`src/rtl/vedic_pp_combiner_pkg.sv`:
```
// Shared widths for the Vedic partial-product combiner.
// Sub-products are 2N bits, the middle sum keeps its carry at 2N+1 bits,
// the recombined product is 4N bits, and the optional stats counter is 16 bits.
package vedic_pp_combiner_pkg;

  localparam int N_DEFAULT     = 8;
  localparam int TAG_W_DEFAULT = 4;
  localparam int STATS_W       = 16;

  function automatic int pp_width(input int n);
    return 2 * n;
  endfunction

  function automatic int mid_width(input int n);
    return 2 * n + 1;
  endfunction

  function automatic int prod_width(input int n);
    return 4 * n;
  endfunction

endpackage

```
`src/rtl/vedic_pp_combiner_if.sv`:
```
// Valid/ready bus between the lower Vedic level, the combiner and its consumer.
// The master side drives sub-products and out_ready; the slave is the combiner.
interface vedic_pp_combiner_if
  import vedic_pp_combiner_pkg::*;
#(
  parameter int N     = N_DEFAULT,
  parameter int TAG_W = TAG_W_DEFAULT
);

  logic                     in_valid;
  logic                     in_ready;
  logic [pp_width(N)-1:0]   pp_ll;
  logic [pp_width(N)-1:0]   pp_lh;
  logic [pp_width(N)-1:0]   pp_hl;
  logic [pp_width(N)-1:0]   pp_hh;
  logic [TAG_W-1:0]         in_tag;
  logic                     out_valid;
  logic                     out_ready;
  logic [prod_width(N)-1:0] product;
  logic [TAG_W-1:0]         out_tag;

  modport master (
    output in_valid, pp_ll, pp_lh, pp_hl, pp_hh, in_tag, out_ready,
    input  in_ready, out_valid, product, out_tag
  );

  modport slave (
    input  in_valid, pp_ll, pp_lh, pp_hl, pp_hh, in_tag, out_ready,
    output in_ready, out_valid, product, out_tag
  );

endinterface

```
`src/rtl/vedic_pp_combiner_pipe_stage.sv`:
```
// vedic_pipe_stage: generic valid/ready register slice.
// It loads whenever it is empty or its content is leaving, so a full slice
// can be refilled in the same cycle it is drained (no bubble).
module vedic_pipe_stage #(
  parameter int W = 8
) (
  input  logic         clk,
  input  logic         rst,
  input  logic         in_valid,
  output logic         in_ready,
  input  logic [W-1:0] in_data,
  output logic         out_valid,
  input  logic         out_ready,
  output logic [W-1:0] out_data
);

  logic adv;

  // The slice can take new data when empty or when its current word is accepted.
  always_comb begin
    adv      = !out_valid || out_ready;
    in_ready = adv;
  end

  // Register the word on advance; data is only overwritten by a real transfer.
  always_ff @(posedge clk) begin
    if (rst) begin
      out_valid <= 1'b0;
      out_data  <= '0;
    end else if (adv) begin
      out_valid <= in_valid;
      if (in_valid) begin
        out_data <= in_data;
      end
    end
  end

endmodule

```
`src/rtl/vedic_pp_combiner.sv`:
```
// vedic_pp_combiner: final recombination stage of a 2N x 2N Vedic multiplier.
// S1 registers mid = pp_lh + pp_hl (with carry) and cat = {pp_hh, pp_ll};
// S2 registers product = cat + (mid << N). Up to two sets are buffered.
// Optional build macro VEDIC_COMB_STATS_EN adds a 16-bit txn_count output
// counting accepted products.
module vedic_pp_combiner
  import vedic_pp_combiner_pkg::*;
#(
  parameter int N     = N_DEFAULT,
  parameter int TAG_W = TAG_W_DEFAULT
) (
  input  logic                 clk,
  input  logic                 rst,
  vedic_pp_combiner_if.slave   bus
`ifdef VEDIC_COMB_STATS_EN
  ,
  output logic [STATS_W-1:0]   txn_count
`endif
);

  localparam int MID_W  = mid_width(N);
  localparam int PROD_W = prod_width(N);
  localparam int S1_W   = MID_W + PROD_W + TAG_W;
  localparam int S2_W   = PROD_W + TAG_W;

  logic [MID_W-1:0]  mid_in;
  logic [PROD_W-1:0] cat_in;
  logic [S1_W-1:0]   s1_in_data;
  logic [S1_W-1:0]   s1_data;
  logic              s1_valid;
  logic              s1_in_ready;
  logic              s2_in_ready;
  logic [MID_W-1:0]  s1_mid;
  logic [PROD_W-1:0] s1_cat;
  logic [TAG_W-1:0]  s1_tag;
  logic [PROD_W-1:0] s2_sum;
  logic [S2_W-1:0]   s2_in_data;
  logic [S2_W-1:0]   s2_data;

  // Stage-1 operands: carry-preserving middle sum and the concatenated outer terms.
  always_comb begin
    mid_in     = {1'b0, bus.pp_lh} + {1'b0, bus.pp_hl};
    cat_in     = {bus.pp_hh, bus.pp_ll};
    s1_in_data = {mid_in, cat_in, bus.in_tag};
  end

  vedic_pipe_stage #(.W(S1_W)) u_s1 (
    .clk       (clk),
    .rst       (rst),
    .in_valid  (bus.in_valid),
    .in_ready  (s1_in_ready),
    .in_data   (s1_in_data),
    .out_valid (s1_valid),
    .out_ready (s2_in_ready),
    .out_data  (s1_data)
  );

  // Stage-2 operand: fold the shifted middle sum into the outer terms, modulo 2^4N.
  always_comb begin
    s1_mid     = s1_data[S1_W-1 -: MID_W];
    s1_cat     = s1_data[TAG_W +: PROD_W];
    s1_tag     = s1_data[TAG_W-1:0];
    s2_sum     = s1_cat + (PROD_W'(s1_mid) << N);
    s2_in_data = {s2_sum, s1_tag};
  end

  vedic_pipe_stage #(.W(S2_W)) u_s2 (
    .clk       (clk),
    .rst       (rst),
    .in_valid  (s1_valid),
    .in_ready  (s2_in_ready),
    .in_data   (s2_in_data),
    .out_valid (bus.out_valid),
    .out_ready (bus.out_ready),
    .out_data  (s2_data)
  );

  // Expose the output register and the upstream ready.
  always_comb begin
    bus.in_ready = s1_in_ready;
    bus.product  = s2_data[S2_W-1:TAG_W];
    bus.out_tag  = s2_data[TAG_W-1:0];
  end

`ifdef VEDIC_COMB_STATS_EN
  // Count accepted products; the counter wraps naturally at 16 bits.
  always_ff @(posedge clk) begin
    if (rst) begin
      txn_count <= '0;
    end else if (bus.out_valid && bus.out_ready) begin
      txn_count <= txn_count + 1'b1;
    end
  end
`else
  // Statistics disabled: no counter and no extra port.
`endif

endmodule
```
`src/flat_wrapper.sv`:
```
// flat-port wrapper written by rule: the top's interface ports become plain ports
module vedic_pp_combiner_flat import vedic_pp_combiner_pkg::*;
#(
  parameter int N     = N_DEFAULT,
  parameter int TAG_W = TAG_W_DEFAULT
)
  (clk, rst, bus_in_valid, bus_pp_ll, bus_pp_lh, bus_pp_hl, bus_pp_hh, bus_in_tag, bus_out_ready, bus_in_ready, bus_out_valid, bus_product, bus_out_tag);
  vedic_pp_combiner_if #(.N(N), .TAG_W(TAG_W)) bus_i ();
  input  logic clk;
  input  logic rst;
  input wire logic [$bits(bus_i.in_valid)-1:0] bus_in_valid;
  input wire logic [$bits(bus_i.pp_ll)-1:0] bus_pp_ll;
  input wire logic [$bits(bus_i.pp_lh)-1:0] bus_pp_lh;
  input wire logic [$bits(bus_i.pp_hl)-1:0] bus_pp_hl;
  input wire logic [$bits(bus_i.pp_hh)-1:0] bus_pp_hh;
  input wire logic [$bits(bus_i.in_tag)-1:0] bus_in_tag;
  input wire logic [$bits(bus_i.out_ready)-1:0] bus_out_ready;
  output wire logic [$bits(bus_i.in_ready)-1:0] bus_in_ready;
  output wire logic [$bits(bus_i.out_valid)-1:0] bus_out_valid;
  output wire logic [$bits(bus_i.product)-1:0] bus_product;
  output wire logic [$bits(bus_i.out_tag)-1:0] bus_out_tag;
  assign bus_i.in_valid = bus_in_valid;
  assign bus_i.pp_ll = bus_pp_ll;
  assign bus_i.pp_lh = bus_pp_lh;
  assign bus_i.pp_hl = bus_pp_hl;
  assign bus_i.pp_hh = bus_pp_hh;
  assign bus_i.in_tag = bus_in_tag;
  assign bus_i.out_ready = bus_out_ready;
  assign bus_in_ready = bus_i.in_ready;
  assign bus_out_valid = bus_i.out_valid;
  assign bus_product = bus_i.product;
  assign bus_out_tag = bus_i.out_tag;
  vedic_pp_combiner #(.N(N), .TAG_W(TAG_W)) u_core (.clk(clk), .rst(rst), .bus(bus_i));
endmodule
```
`config.mk`:
```
export PLATFORM = ihp-sg13g2
export DESIGN_NAME = vedic_pp_combiner_flat
export DESIGN_NICKNAME = d
export VERILOG_FILES = /design/src/rtl/vedic_pp_combiner_pkg.sv /design/src/rtl/vedic_pp_combiner_if.sv /design/src/rtl/vedic_pp_combiner_pipe_stage.sv /design/src/rtl/vedic_pp_combiner.sv /design/src/flat_wrapper.sv
export SDC_FILE = /design/constraint.sdc
export NUM_CORES = 1
export LEC_CHECK = 0
export ABC_AREA = 1
export BUFFER_PORTS_ARGS = -buffer_cell sg13g2_buf_2
export CAP_MARGIN = 10
export CORE_MARGIN = 24
export CORE_UTILIZATION = 45
export DETAILED_ROUTE_END_ITERATION = 8
export PLACE_DENSITY_LB_ADDON = 0.3
export SYNTH_ARGS = -nofsm -noshare
export SYNTH_HDL_FRONTEND = slang
export SYNTH_SLANG_ARGS = --single-unit
```
`constraint.sdc`:
```
create_clock -name clk -period 1.73 [get_ports clk]
set_input_delay 0.2595 -clock clk [delete_from_list [all_inputs] [get_ports clk]]
set_output_delay 0.2595 -clock clk [all_outputs]
set_load 0.005 [all_outputs]
```
Word-level counts from Yosys, hierarchy flattened:

Cells that the tools add are included.

* reduce and logical (&&, ||, !) cells: 6
* $add $sub $neg: 2

Operators with widths (number)
* $add 32x25->32: 1
* $add 16x16->17: 1
* $reduce_and 2->1: 2
* $logic_not 1->1: 2
* $logic_or 1x1->1: 2

* register bits: 91
* logic and storage cells: 12

Longest topological paths before layout:

Gate-level depths: netlist (run 1).

* word-level depth: 4
* depth in mapped cells: 21
* depth with buffers taken out: 21

Cells and area by module:

A second synthesis (run 1) with hierarchy kept.

* cells, all modules: 863
* area, all modules: 12047.6 sq um

By module, submodules not included
* vedic_pipe_stage (u_core.u_s1): instances 1, area an instance 5753.5 sq um, cells an instance 348
* vedic_pipe_stage (u_core.u_s2): instances 1, area an instance 3877.4 sq um, cells an instance 238
* vedic_pp_combiner: instances 1, area an instance 2416.7 sq um, cells an instance 277

Worst setup path before layout (run 1):

No wires, ideal clock.

* kind: register -> register
* start: register u_core.u_s1.out_data[36]
* end: register u_core.u_s2.out_data[35]
* setup slack: 0.072 ns
* cell stages (with the launch flop): 22
* setup time: 0.118 ns
* buffers on the path: 0
* arrival: 1.540 ns
* cell sequence: dfrbpq_1 -> nand2_2 -> o21ai_1 -> nand2_2 -> nand2_2 -> nand2_2 -> nand3_1 -> nand3_1 -> nand2_2 -> nand3_1 -> nand2_2 -> nand2_2 -> nand2_2 -> nand2_2 -> nand2_2 -> nand4_1 -> nand2_2 -> nand3_1 -> nand2_2 -> nand2_2 -> nor2b_2 -> nor2b_1

* word-level cells in the longest chain between the ends: 1

RTL lines
* start, declared: line vedic_pp_combiner_pipe_stage.sv:14 `output logic [W-1:0] out_data`
* start signal, assigned: line vedic_pp_combiner_pipe_stage.sv:33 `out_data <= in_data;`
* $add 32x25->32: line vedic_pp_combiner.sv:63 `s2_sum = s1_cat + (PROD_W'(s1_mid) << N);`
* end signal, assigned: line vedic_pp_combiner_pipe_stage.sv:33
* end, declared: line vedic_pp_combiner_pipe_stage.sv:14

No other way between the ends.
A chain may end at the register's enable or synchronous reset.

Final worst setup path (run 1):

* start: input bus_pp_hl[0]
* end: register u_core.u_s1.out_data[38]

* word-level cells in the longest chain between the ends: 1

RTL lines
* start, declared: line flat_wrapper.sv:14 `input wire logic [$bits(bus_i.pp_hl)-1:0] bus_pp_hl;`
* $add 16x16->17: line vedic_pp_combiner.sv:42 `mid_in = {1'b0, bus.pp_lh} + {1'b0, bus.pp_hl};`

No other way between the ends.

==> impl_metrics.env, run 1 <==
export IMPL_worst_hold_startpoint="rst"
export IMPL_place_hpwl_um=14510
export IMPL_num_rows=36
export IMPL_fill_cells=997
export IMPL_drive_above_1_share_pct=19.13
export IMPL_routedWlPerCell_um=20.76
export IMPL_grt_pass1_wl_um=28920
export IMPL_slew_violations=0
export IMPL_power_frac_seq_pct=53.5
export IMPL_synthDistinctLibCells=24
export IMPL_grt_usage_pct=6.952
export IMPL_fp_dieW_um=188.3
export IMPL_hp_class="primary input to flop"
export IMPL_tap_cells=0
export IMPL_antenna_found_initial=0
export IMPL_required_ps=1900
export IMPL_fin_crit_ps=1945
export IMPL_die_y_um=188.3
export IMPL_pwr_share_comb_pct=11.5
export IMPL_r2r_cells=21
export IMPL_yosysSeqAreaShare_pct=50.31
export IMPL_cp_data_arrival_time_ps=2110
export IMPL_grt_util_metal4_pct=0.1365
export IMPL_r2r_start="u_core.u_s1.out_data[36]"
export IMPL_total_power_mw=5.773
export IMPL_cts_buffer_depth=2
export IMPL_numClockSinks=91
export IMPL_numCtsBuffers=17
export IMPL_htree_levels=4
export IMPL_use_metal3_pct=9.800
export IMPL_relSlewSlack_pct=90.72
export IMPL_viasPerCell=5.142
export IMPL_synth_most_common_cell="a21oi_1"
export IMPL_intPower_mw=4.720
export IMPL_start_util_pct=46.46
export IMPL_p_switching_mw=1.052
export IMPL_ys_dominant_reg_cell="dfrbpq_1"
export IMPL_coreArea_um2=19070
export IMPL_drc_errors=0
export IMPL_fin_ws_ps=-215.2
export IMPL_die_area_um2=35470
export IMPL_setup_violations=11
export IMPL_worst_pin_slew_ps=232.7
export IMPL_yosys_area_top_type="dfrbpq_1"
export IMPL_clk_pin_slew_worst_paths_ps=30
export IMPL_portBuffers=109
export IMPL_crit_fanout=2
export IMPL_start_kind="primary input"
export IMPL_yosysTopAreaCellShare_pct=50.31
export IMPL_cap_violations=0
export IMPL_fin_worst_skew_ps=9.992
export IMPL_reg2reg_to="u_core.u_s2.out_data[34]"
export IMPL_avgSynthCellArea_um2=14.62
export IMPL_utilization_pct=64.78
export IMPL_drt_pass1_iterations=4
export IMPL_synth_commonest_cells="99 x a21oi_1, 94 x o21ai_1, 93 x nand2_1"
export IMPL_synth_area_um2=8862
export IMPL_antenna_cells=0
export IMPL_clock_latency_ps=300
export IMPL_yosysWarnings=1
export IMPL_grt_busiest_layer="Metal2"
export IMPL_reg2reg_slack_ps=-130
export IMPL_crit_path_start="bus_pp_hl[0]"
export IMPL_vdd_drop_max_mv=7.063
export IMPL_status="finished with violations"
export IMPL_via_count=4864
export IMPL_powerDensity_nw_per_um2=467.2
export IMPL_crit_path_end_kind="flop"
export IMPL_grt_max_degree=17
export IMPL_wl_um=19640
export IMPL_drt_iter0_drc=336
export IMPL_first_global_vias=4688
export IMPL_synthToLayoutAreaGrowth_pct=39.44
export IMPL_whs_path_depth=2
export IMPL_violations="max-fanout violations, negative setup slack"
export IMPL_critPathKind="primary input to flop"
export IMPL_overflow=0
export IMPL_post_route_period_util_pct=112.4
export IMPL_gr_usage_metal2_pct=18.94
export IMPL_ant_nets=0
export IMPL_hold_buffers=0
export IMPL_switching_share_pct=18.23
export IMPL_yosys_top_cells_area="dfrbpq_1 50%, a21oi_1 10%, o21ai_1 9.6%"
export IMPL_synth_seq_cells=91
export IMPL_nets=1015
export IMPL_rsz0062_at_grt="true"
export IMPL_hold_violations=0
export IMPL_cts_tree="done"
export IMPL_cts_root_buf="buf_8"
export IMPL_syn_inst=606
export IMPL_gp_congestion=0.5284
export IMPL_power_share_clock_pct=35.0
export IMPL_fmax_mhz=514.1
export IMPL_ioPinCount=110
export IMPL_min_to="u_core.u_s1.out_data[52]"
export IMPL_p_leak_nw=497.6
export IMPL_drv_fanout=1
==> logic make-up after synthesis <==
kind of cell,after synthesis,share of synthesized area [%]
xor+xnor,37,6.061
simple gates,187,16.99
flops,91,50.31
compound gates,195,20.02
buf+inv,95,6.532
other cells,1,0.08190
==> power by group through the flow <==
stage	combinational (mW)	sequential (mW)	clock, mW
6_report	0.664	3.09	2.02
5_1_grt	0.746	3.10	2.13
4_1_cts	0.599	3.09	2.05
3_5_place_dp	0.580	3.11	0
3_3_place_gp	0.564	3.10	0
2_1_floorplan	0.359	3.10	0
==> cells in the final DEF (no fill, tap or decap), types with 4 or more instances in the layout <==
cell type | netlist | layout
a21oi_1 | 99 | 95
a21oi_2 | 0 | 4
buf_1 | 28 | 138
buf_16 | 0 | 17
buf_2 | 1 | 114
buf_8 | 0 | 5
dfrbpq_1 | 91 | 87
dfrbpq_2 | 0 | 4
inv_1 | 64 | 69
nand2_1 | 93 | 77
nand2_2 | 14 | 30
nand2b_1 | 14 | 14
nand3_1 | 19 | 19
nor2_1 | 30 | 26
nor2_2 | 0 | 4
nor2b_1 | 5 | 5
o21ai_1 | 94 | 94
or2_1 | 6 | 6
tiehi | 1 | 91
xnor2_1 | 22 | 22
xor2_1 | 15 | 15
==> repair_timing <==
item	in CTS	in global routing
hold endpoints to repair	0	0
pin swaps	5	17
gates cloned	0	0
setup buffers	22	52
endpoints found under the setup margin	8	17
gates resized for setup	8	30
==> worst max-delay path, stage by stage <==
cell and delay [ps]:
buf_16 50, nand2_2 60, o21ai_1 140, buf_1 110, buf_1 80, buf_1 80
buf_1 70, buf_1 70, buf_1 60, buf_1 60, buf_1 60, buf_1 80
buf_1 80, buf_1 80, buf_1 70, buf_1 70, buf_1 70, buf_1 60
buf_1 70, buf_1 90, buf_1 70, buf_1 70, xnor2_1 100, a21oi_1 80
==> cell type report <==
cell class              count  area, um^2  share of cell area [%]
multi-input cells         419        3912                   31.66
inverters                  66       366.5                   2.966
clock inverters             5       27.22                  0.2203
clock buffers              17       749.3                   6.065
repair buffers            257        2175                   17.61
tie cells                  91       660.4                   5.345
flip-flops and latches     91        4465                   36.14
==> through the flow <==
step	setup WS [ps]	cells	hold WS (ps)	cell area [um^2]	TNS [ps]
after floorplan	72.08	696	269.2	9515	0
after CTS	-56.77	898	115.8	11840	-258.2
after detailed placement	-189.5	854	279.8	10880	-784.5
after global placement	-125.4	854	274.2	10880	-337.3
final	-215.2	946	139.3	12360	-978.3
after global routing	-282.4	946	117.8	12360	-3017
==> state kept, by name (all words and copies together), names as in the netlist <==
name / flops
u_core.u_s2.out_valid: 1
u_core.u_s1.out_data: 53
u_core.u_s2.out_data: 36
u_core.u_s1.out_valid: 1
==> worst max path at each step <==
| stage | to | slack, ps | cells past startpoint |
|---|---|---|---|
| after global routing | u_core.u_s1.out_data[38] | -280 | 24 |
| after detailed placement | u_core.u_s1.out_data[51] | -190 | 19 |
| final | u_core.u_s1.out_data[38] | -220 | 24 |
| after global placement | u_core.u_s1.out_data[51] | -130 | 19 |
| after CTS | u_core.u_s2.out_data[28] | -60 | 19 |
| after floorplan | u_core.u_s2.out_data[35] | 70 | 21 |
==> routing by layer <==
metal,wire [um],share of wire [%],vias to the layer above
Metal2,11250,57,2093
Metal4,1080,5.5,2
Metal5,1,0.0051,-
Metal1,-,-,2642
Metal3,7304,37,127
No activity file was read; power rests on OpenSTA's default activity.
==> run 2: changes to the inputs <==
==> constraint.sdc (replaced) <==
create_clock -name clk -period 1.73 [get_ports clk]
set_input_delay 0.173 -clock clk [delete_from_list [all_inputs] [get_ports clk]]
set_output_delay 0.173 -clock clk [all_outputs]
set_load 0.005 [all_outputs]
==> impl_metrics.env, run 2 (synthesized netlist as in run 1, its figures left out) <==
export IMPL_status="finished with violations"
export IMPL_violations="max-fanout violations, negative setup slack"
export IMPL_cpMostUsedCell="buf_1"
export IMPL_cts_tree="done"
export IMPL_cts_buffer_depth=2
export IMPL_antenna_found_initial=0
export IMPL_nets=991
export IMPL_critPathKind="primary input to flop"
export IMPL_crit_path_start="bus_pp_lh[0]"
export IMPL_crit_path_end_kind="flop"
export IMPL_first_global_vias=4632
export IMPL_via_count=4787
export IMPL_antenna_cells=0
export IMPL_switching_share_pct=18.30
export IMPL_intPower_mw=4.699
export IMPL_clk_pin_slew_worst_paths_ps=30
export IMPL_die_area_um2=35470
export IMPL_final_cell_mix="121 x buf_1, 111 x buf_2, 97 x a21oi_1"
export IMPL_slew_violations=0
export IMPL_wl_metal2_um=10980
export IMPL_reg2reg_to="u_core.u_s2.out_data[32]"
export IMPL_ioPinCount=110
export IMPL_largest_register="u_core.u_s1.out_data"
export IMPL_vdd_drop_max_mv=8.406
export IMPL_start_kind="primary input"
export IMPL_fin_ws_ps=-80.40
export IMPL_fin_crit_ps=1810
export IMPL_powerDensity_nw_per_um2=478.2
export IMPL_numClockSinks=91
export IMPL_largest_register_ffs=53
export IMPL_fmax_mhz=552.4
export IMPL_grt_max_degree=17
export IMPL_tap_cells=0
export IMPL_grt_usage_pct=6.993
export IMPL_r2r_start="u_core.u_s1.out_data[12]"
export IMPL_power_frac_seq_pct=53.7
export IMPL_ant_nets=0
export IMPL_place_hpwl_um=14410
export IMPL_slowest_stage="o21ai_1"
export IMPL_fin_setup_tns_ps=-168.4
export IMPL_routedWlPerCell_um=20.56
export IMPL_total_power_mw=5.753
export IMPL_drive_above_1_share_pct=17.46
export IMPL_rsz0062_at_grt="true"
export IMPL_largest_registers="u_core.u_s1.out_data (53), u_core.u_s2.out_data (36)"
export IMPL_drv_fanout=1
export IMPL_cap_violations=0
export IMPL_routed_top_layer="Metal5"
export IMPL_fin_worst_skew_ps=10.76
export IMPL_pwr_share_comb_pct=10.9
export IMPL_relSlewSlack_pct=90.75
export IMPL_clock_latency_ps=300
export IMPL_power_share_clock_pct=35.4
export IMPL_coreArea_um2=19070
export IMPL_routed_wl_metal4_um=690
export IMPL_start_util_pct=46.46
export IMPL_hold_violations=0
export IMPL_crit_fanout=2
export IMPL_max_stage_delay_ps=130
export IMPL_worst_pin_slew_ps=231.9
export IMPL_grt_pass1_wl_um=28810
export IMPL_portBuffers=109
export IMPL_die_y_um=188.3
export IMPL_required_ps=1900
export IMPL_p_leak_nw=513.3
export IMPL_drt_iter0_drc=348
export IMPL_overflow=0
export IMPL_fp_dieW_um=188.3
export IMPL_numCtsBuffers=17
export IMPL_fill_cells=1000
export IMPL_p_switching_mw=1.053
export IMPL_wl_um=18960
export IMPL_cp_data_arrival_time_ps=1980
export IMPL_post_route_period_util_pct=104.6
export IMPL_synthToLayoutAreaGrowth_pct=35.75
export IMPL_critPathCapture="u_core.u_s1.out_data[38]"
export IMPL_wl_metal3_um=7264
export IMPL_drt_pass1_iterations=4
export IMPL_num_rows=36
export IMPL_final_common_cell="buf_1"
export IMPL_reg2reg_slack_ps=-30
export IMPL_hp_class="primary input to flop"
export IMPL_cts_root_buf="buf_8"
export IMPL_utilization_pct=63.07
export IMPL_viasPerCell=5.192
export IMPL_htree_levels=4
export IMPL_r2r_cells=20
export IMPL_gp_congestion=0.5270
export IMPL_drc_errors=0
export IMPL_setup_violations=6
export IMPL_path_cells="buf_2 > nand2_2 > o21ai_1 > buf_1 > buf_1 > buf_1 > buf_1 > buf_1 > buf_1 > buf_1 > buf_1 > buf_1 > buf_1 > buf_1 > buf_1 > buf_1 > buf_1 > buf_1 > buf_1 > buf_1 > buf_1 > xnor2_1 > a21oi_1"
run 2: cell types whose count changed in the layout (fill, tap and decap cells not counted), sizes merged:
| cell | before | now |
|---|---|---|
| buf | 274 | 250 |
run 2: area by class of cell:
class	count	area [um^2]	share of cell area, %
clock buffers	17	749.3	6.229
clock inverters	5	27.22	0.2262
inverters	66	366.5	3.047
multi-input cells	419	3861	32.10
flip-flops and latches	91	4465	37.12
tie cells	91	660.4	5.490
repair buffers	233	1900	15.79
run 2: worst min-delay path by stage:
stage                                  from                        to  slack [ps]  cells past startpoint
floorplan           u_core.u_s1.out_data[0]   u_core.u_s1.out_data[0]         270                      2
global placement    u_core.u_s1.out_data[6]   u_core.u_s2.out_data[6]         270                      2
detailed placement  u_core.u_s1.out_data[7]   u_core.u_s2.out_data[7]         280                      2
CTS                                     rst     u_core.u_s2.out_valid          50                      2
global route                            rst  u_core.u_s2.out_data[31]          20                      2
finish                                  rst  u_core.u_s1.out_data[52]          70                      2
run 2: metal layers:
metal   track usage [%]  vias up
Metal5                0        -
Metal4                0        2
Metal3            9.810       99
Metal2            19.25     2098
Metal1                -     2588
run 2: worst max-delay path, delay by kind of cell:
kind / cells / cell delay, ps
AND/OR/NAND/NOR: 1 / 60
buffers and inverters: 19 / 1410
AO/OA/AOI/OAI: 2 / 220
XOR/XNOR: 1 / 110
run 2: through the flow:
stage	hold slack (ps)	instances	cell area [um^2]	setup slack, ps
floorplan	269.2	696	9515	72.08
global placement	273.0	850	10840	-25.86
detailed placement	276.4	850	10840	-67.86
CTS	52.26	885	11720	-33.07
global route	20.70	922	12030	-215.7
finish	69.36	922	12030	-80.40
run 2: timing repair:
action,4_1_cts,5_1_grt
gates resized for setup,3,14
cloned,0,0
endpoints found under the setup margin,6,14
hold buffers,0,0
setup buffers,13,40
pin swaps,3,11
run 2: power by group through the flow:
stage | combinational [mW] | sequential [mW] | clock (mW)
2_1_floorplan | 0.359 | 3.10 | 0
3_3_place_gp | 0.559 | 3.11 | 0
3_5_place_dp | 0.574 | 3.11 | 0
4_1_cts | 0.583 | 3.09 | 2.07
5_1_grt | 0.709 | 3.10 | 2.17
6_report | 0.628 | 3.09 | 2.04
